[config.mk]
export PLATFORM = asap7
export DESIGN_NAME = debug_snapshot_streamer
export DESIGN_NICKNAME = d
export VERILOG_FILES = /design/src/rtl/debug_snapshot_streamer.sv
export SDC_FILE = /design/constraint.sdc
export NUM_CORES = 2
export LEC_CHECK = 0
export BUFFER_PORTS_ARGS = -buffer_cell BUFx4_ASAP7_75t_R
export CAP_MARGIN = 0
export CORE_MARGIN = 2
export CORE_UTILIZATION = 40
export CORNER = WC
export CTS_CLUSTER_SIZE = 28
export DETAILED_ROUTE_END_ITERATION = 6
export SLEW_MARGIN = 20
export SYNTH_ARGS = -nofsm -noshare
export SYNTH_HDL_FRONTEND = slang
export SYNTH_SLANG_ARGS = --single-unit
[constraint.sdc]
# times in ps, capacitances in fF
create_clock -name clk -period 4780 [get_ports clk]
set_input_delay 239 -clock clk [delete_from_list [all_inputs] [get_ports clk]]
set_output_delay 239 -clock clk [all_outputs]
set_load 1 [all_outputs]
[src/rtl/debug_snapshot_streamer.sv]
// Debug snapshot streamer: live/snapshot direct-read port plus byte-serial dump
// of a frozen copy of all channels over a valid/ready byte stream.
module debug_snapshot_streamer #(
  parameter int NUM_CH = 24,
  parameter int DATA_W = 32,
  parameter int SEL_W  = 7
) (
  input  logic                     clk,
  input  logic                     rst,
  input  logic [NUM_CH*DATA_W-1:0] ch_data,
  input  logic [SEL_W-1:0]         rd_sel,
  input  logic                     rd_src,
  output logic [DATA_W-1:0]        rd_data,
  output logic                     rd_err,
  input  logic                     snap_req,
  input  logic                     snap_abort,
  output logic                     busy,
  output logic [7:0]               tx_data,
  output logic                     tx_valid,
  input  logic                     tx_ready,
  output logic                     done
);

  localparam int BYTES = DATA_W / 8;
  localparam int WI_W  = (NUM_CH > 1) ? $clog2(NUM_CH) : 1;
  localparam int BI_W  = (BYTES > 1) ? $clog2(BYTES) : 1;

  typedef enum logic [1:0] {IDLE, SEND, DONE} state_t;

  state_t            state, state_nx;
  logic [DATA_W-1:0] snap [NUM_CH];
  logic [WI_W-1:0]   word_idx;
  logic [BI_W-1:0]   byte_idx;
  logic              capture, advance, last_byte, last_word;
  logic              sel_ok;
  logic [DATA_W-1:0] rd_word, cur_word;
  logic [7:0]        cur_byte;

  assign capture   = (state == IDLE) && snap_req;
  assign advance   = (state == SEND) && tx_ready && !snap_abort;
  assign last_byte = (byte_idx == BI_W'(BYTES - 1));
  assign last_word = (word_idx == WI_W'(NUM_CH - 1));

  assign tx_valid = (state == SEND);
  assign busy     = (state == SEND);
  assign done     = (state == DONE);
  assign tx_data  = tx_valid ? cur_byte : 8'h00;

  // Direct-read mux; out-of-range selects leave sel_ok low.
  always_comb begin
    rd_word = '0;
    sel_ok  = 1'b0;
    for (int i = 0; i < NUM_CH; i++) begin
      if (rd_sel == SEL_W'(i)) begin
        sel_ok  = 1'b1;
        rd_word = rd_src ? snap[i] : ch_data[i*DATA_W +: DATA_W];
      end
    end
  end

  always_comb begin
    cur_word = '0;
    for (int i = 0; i < NUM_CH; i++)
      if (word_idx == WI_W'(i)) cur_word = snap[i];
    cur_byte = 8'h00;
    for (int b = 0; b < BYTES; b++)
      if (byte_idx == BI_W'(b)) cur_byte = cur_word[b*8 +: 8];
  end

  always_ff @(posedge clk or posedge rst) begin
    if (rst) state <= IDLE;
    else     state <= state_nx;
  end

  always_comb begin
    state_nx = state;
    case (state)
      IDLE: if (snap_req) state_nx = SEND;
      SEND: begin
        if (snap_abort)                          state_nx = IDLE;
        else if (tx_ready && last_byte && last_word) state_nx = DONE;
      end
      DONE:    state_nx = IDLE;
      default: state_nx = IDLE;
    endcase
  end

  always_ff @(posedge clk or posedge rst) begin
    if (rst) begin
      for (int i = 0; i < NUM_CH; i++) snap[i] <= '0;
      word_idx <= '0;
      byte_idx <= '0;
      rd_data  <= '0;
      rd_err   <= 1'b0;
    end else begin
      rd_data <= sel_ok ? rd_word : '0;
      rd_err  <= !sel_ok;
      if (capture) begin
        for (int i = 0; i < NUM_CH; i++) snap[i] <= ch_data[i*DATA_W +: DATA_W];
        word_idx <= '0;
        byte_idx <= '0;
      end else if ((state == SEND) && snap_abort) begin
        word_idx <= '0;
        byte_idx <= '0;
      end else if (advance) begin
        if (last_byte) begin
          byte_idx <= '0;
          word_idx <= last_word ? '0 : word_idx + 1'b1;
        end else begin
          byte_idx <= byte_idx + 1'b1;
        end
      end
    end
  end

endmodule
==> results.json <==
{
  "r2r_cells": 7,
  "ys.flop_type": "DFFASRHQNx1",
  "required_ps": 4541,
  "area_delta_synth_final_pct": 17.9,
  "async_flop_share_pct": 100,
  "tns_ps": 0,
  "synth_compound_area_share_pct": 32.4,
  "final_antenna_net_count": 0,
  "grt_pass1_vias": 55100,
  "worstPathCellList": "BUFx2, INVx1, BUFx2, OR5x1, BUFx3, OA222x2, AND3x1, AND4x1, OA21x2, OAI22x1, OA31x2, BUFx4",
  "synthCells": 5465,
  "finalCritPeriodShare_pct": 28.7,
  "tightestPinTransition_ps": 286,
  "synthAdderAreaFrac_pct": 0,
  "synth_cell_types": 46,
  "cp_max_fo": 24,
  "clk_pin_slew_ps": 21,
  "worst_setup_path_end_kind": "primary output",
  "ys_seq_elements": 810,
  "path_common_cell": "BUFx2",
  "status": "complete, no violations",
  "max_freq_mhz": 730,
  "max_stage_delay_ps": 141,
  "drt-initial-drc-count": 2208,
  "rsz0062_at_grt": "false",
  "wl_per_cell_um": 4.82,
  "gp_congestion": 0.644,
  "ir_drop_v": 0.000387,
  "overflow": 0,
  "dr.pass1.iters": 6,
  "num_vias": 70000,
  "drt_wl_total_mm": 34.8,
  "clockBufferDepth": 3,
  "fin_util_pct": 47.5,
  "cts_tree": "built",
  "max_slew_margin_pct": 10.6,
  "netlist_area_um2": 772,
  "synth_xor_area_share_pct": 0.0415,
  "track_usage_pct": 17.2,
  "hp-start": "state[0]",
  "setup_violations": 0,
  "drv_cap": 0,
  "powerDensity_nw_per_um2": 638,
  "postCtsSetupRepairBufs": 0,
  "portBuffers": 824,
  "finalClockSkew_ps": 14.7,
  "synth_comb_area_leader": "compound AO/OA/AOI/OAI gates",
  "finalPower_mw": 0.581,
  "path_class": "flip-flop to primary output",
  "hold_viol": 0,
  "yosys.area_share.simple_pct": 22.3,
  "root_buffer": "BUFx16f",
  "clock_latency_ps": 137,
  "via_per_inst": 9.70,
  "die_w_um": 47.9,
  "crit_path_start_kind": "flip-flop",
  "numCtsBuffers": 52,
  "htree_levels": 2,
  "avgSynthCellArea_um2": 0.141,
  "min_period_ps": 1370,
  "grt_max_degree": 91,
  "dieArea_um2": 2300,
  "cts_hold_buf": 0,
  "cts_resized": 0,
  "hold_path.class": "flip-flop to flip-flop",
  "diodes": 0,
  "synth_warnings": 1,
  "holdPathStages": 2,
  "die_h_um": 47.9,
  "route.detailed.drc": 0,
  "ys_seq_area_share_pct": 39.8,
  "hold_end": "state[1]",
  "cp.arrival_ps": 1131,
  "nets": 7558,
  "initial_core_util_pct": 40.3,
  "drive_gt1_share_pct": 43.9,
  "pin_count": 825,
  "core-area_um2": 1920,
  "row_count": 162,
  "dpl.hpwl_mm": 25.7,
  "fill_cells": 9998,
  "p_leak_nw": 10100,
  "reg2reg_to": "snap[441]",
  "drv_slew": 0,
  "slowest_stage": "DFFASRHQNx1",
  "r2r-start": "state[0]",
  "clock-sinks": 810,
  "grt_pass1_wl_mm": 45.4,
  "r2r_slack_ps": 3744
}
==> metal layers <==
layer / GRT usage [%] / vias up / routed length (um)
M6: 0 / 5 / 22
M3: 29.1 / 7448 / 14200
M1: - / 21900 / -
M7: 0 / - / 8
M4: 13.3 / 825 / 7340
M2: 38.8 / 39900 / 11700
M5: 4.56 / 20 / 1510
==> report_power, final <==
part	leakage (nW)	total, mW	internal [mW]	switching (mW)
sequential	2150	0.233	0.189	0.0427
clock	596	0.160	0.0958	0.0637
combinational	7370	0.188	0.0936	0.0870
total	10100	0.581	0.378	0.193
==> sequential cells by signal, summed over array words and instances (netlist names) <==
register,cells
byte_idx,2
state,2
rd_data,32
word_idx,5
snap,768
rd_err,1
==> layout by cell type, fill, tap and decap left out, types with 7 or more instances in the layout <==
cell type,Yosys,layout
NAND2x1,1421,1421
OA21x2,945,945
BUFx4,0,823
DFFASRHQNx1,810,810
TIEHIx1,1,810
OA211x2,643,643
OR4x1,245,245
OA22x2,161,161
AO221x1,106,106
OAI22x1,82,82
OA222x2,72,72
AO21x1,69,69
BUFx2,511,69
INVx1,68,66
AND3x1,54,54
BUFx24,0,48
OR3x1,40,39
OR2x2,38,38
BUFx5,0,37
AND2x2,29,29
AND4x1,29,29
BUFx3,17,25
NOR2x1,22,22
BUFx16f,0,16
AOI21x1,15,15
OR5x1,13,13
BUFx6f,2,13
OAI21x1,11,11
INVx3,1,11
INVx4,0,9
OA31x2,9,9
BUFx8,0,9
AND5x1,7,7
BUFx10,0,7
==> worst max-delay path: cells and delay by family, from the launching register on <==
| family | cells | cell delay, ps |
|---|---|---|
| AO/OA/AOI/OAI | 4 | 207 |
| AND/OR/NAND/NOR | 3 | 251 |
| flip-flops | 1 | 141 |
| buffers and inverters | 5 | 361 |
==> Yosys cell counts, drive strengths merged, types with 2 or more instances <==
| library cell | instances | share of area, % |
|---|---|---|
| OA21 | 945 | 12 |
| NOR3 | 3 | 0.062 |
| OA22 | 161 | 3.0 |
| OA222 | 72 | 1.6 |
| AO22 | 6 | 0.10 |
| AND3 | 55 | 0.62 |
| AND2 | 29 | 0.33 |
| OR5 | 13 | 0.20 |
| OA221 | 3 | 0.091 |
| AOI21 | 15 | 0.23 |
| AO221 | 106 | 2.0 |
| OA33 | 3 | 0.057 |
| AO21 | 69 | 0.78 |
| NAND2 | 1423 | 16 |
| AOI221 | 4 | 0.11 |
| OA211 | 643 | 9.7 |
| OR3 | 42 | 0.48 |
| INV | 70 | 0.40 |
| BUF | 530 | 5.1 |
| OR4 | 246 | 3.3 |
| DFFASRHQN | 810 | 40 |
| AO222 | 2 | 0.045 |
| OR2 | 38 | 0.43 |
| OAI21 | 11 | 0.17 |
| NOR2 | 23 | 0.27 |
| OA31 | 9 | 0.25 |
| AND5 | 7 | 0.11 |
| AO32 | 6 | 0.091 |
| AND4 | 29 | 0.38 |
| NAND3 | 4 | 0.083 |
| OAI22 | 82 | 1.5 |
==> final cells by class <==
class / count / area, um2 / share of cell area, %
Clock inverter: 21 / 2.00 / 0.219
Clock buffer: 74 / 25.7 / 2.82
Multi-Input combinational cell: 4054 / 423 / 46.5
Timing Repair Buffer: 979 / 102 / 11.2
Inverter: 70 / 3.19 / 0.351
Tie cell: 810 / 35.4 / 3.89
Tap cell: 406 / 11.8 / 1.30
Sequential cell: 810 / 307 / 33.7
==> kinds of logic after synthesis <==
kind of cell / after synthesis
buffers and inverters: 600
AO/OA/AOI/OAI: 2140
XOR/XNOR: 2
AND/OR/NAND/NOR: 1912
other: 1
flip-flops: 810
==> metrics by stage <==
step           instances  worst slack [ps]  hold WS [ps]  cell area (um2)
2_1_floorplan       6274               544           103              808
3_3_place_gp        7110              3432           106              878
3_5_place_dp        7110              3431           108              878
4_1_cts             7205              3427           108              905
5_1_grt             7224              3400           112              911
6_report            7224              3410           108              911
==> worst max-delay path by stage <==
stage,startpoint,slack [ps],end,cells after the start
2_1_floorplan,rst,544,byte_idx[0],1
3_3_place_gp,rd_src,3432,rd_data[9],12
3_5_place_dp,rd_src,3431,rd_data[9],12
4_1_cts,word_idx[2],3427,tx_data[0],12
5_1_grt,word_idx[2],3400,tx_data[0],12
6_report,word_idx[2],3410,tx_data[7],12
Note: power is estimated with default switching activity, not from simulation.
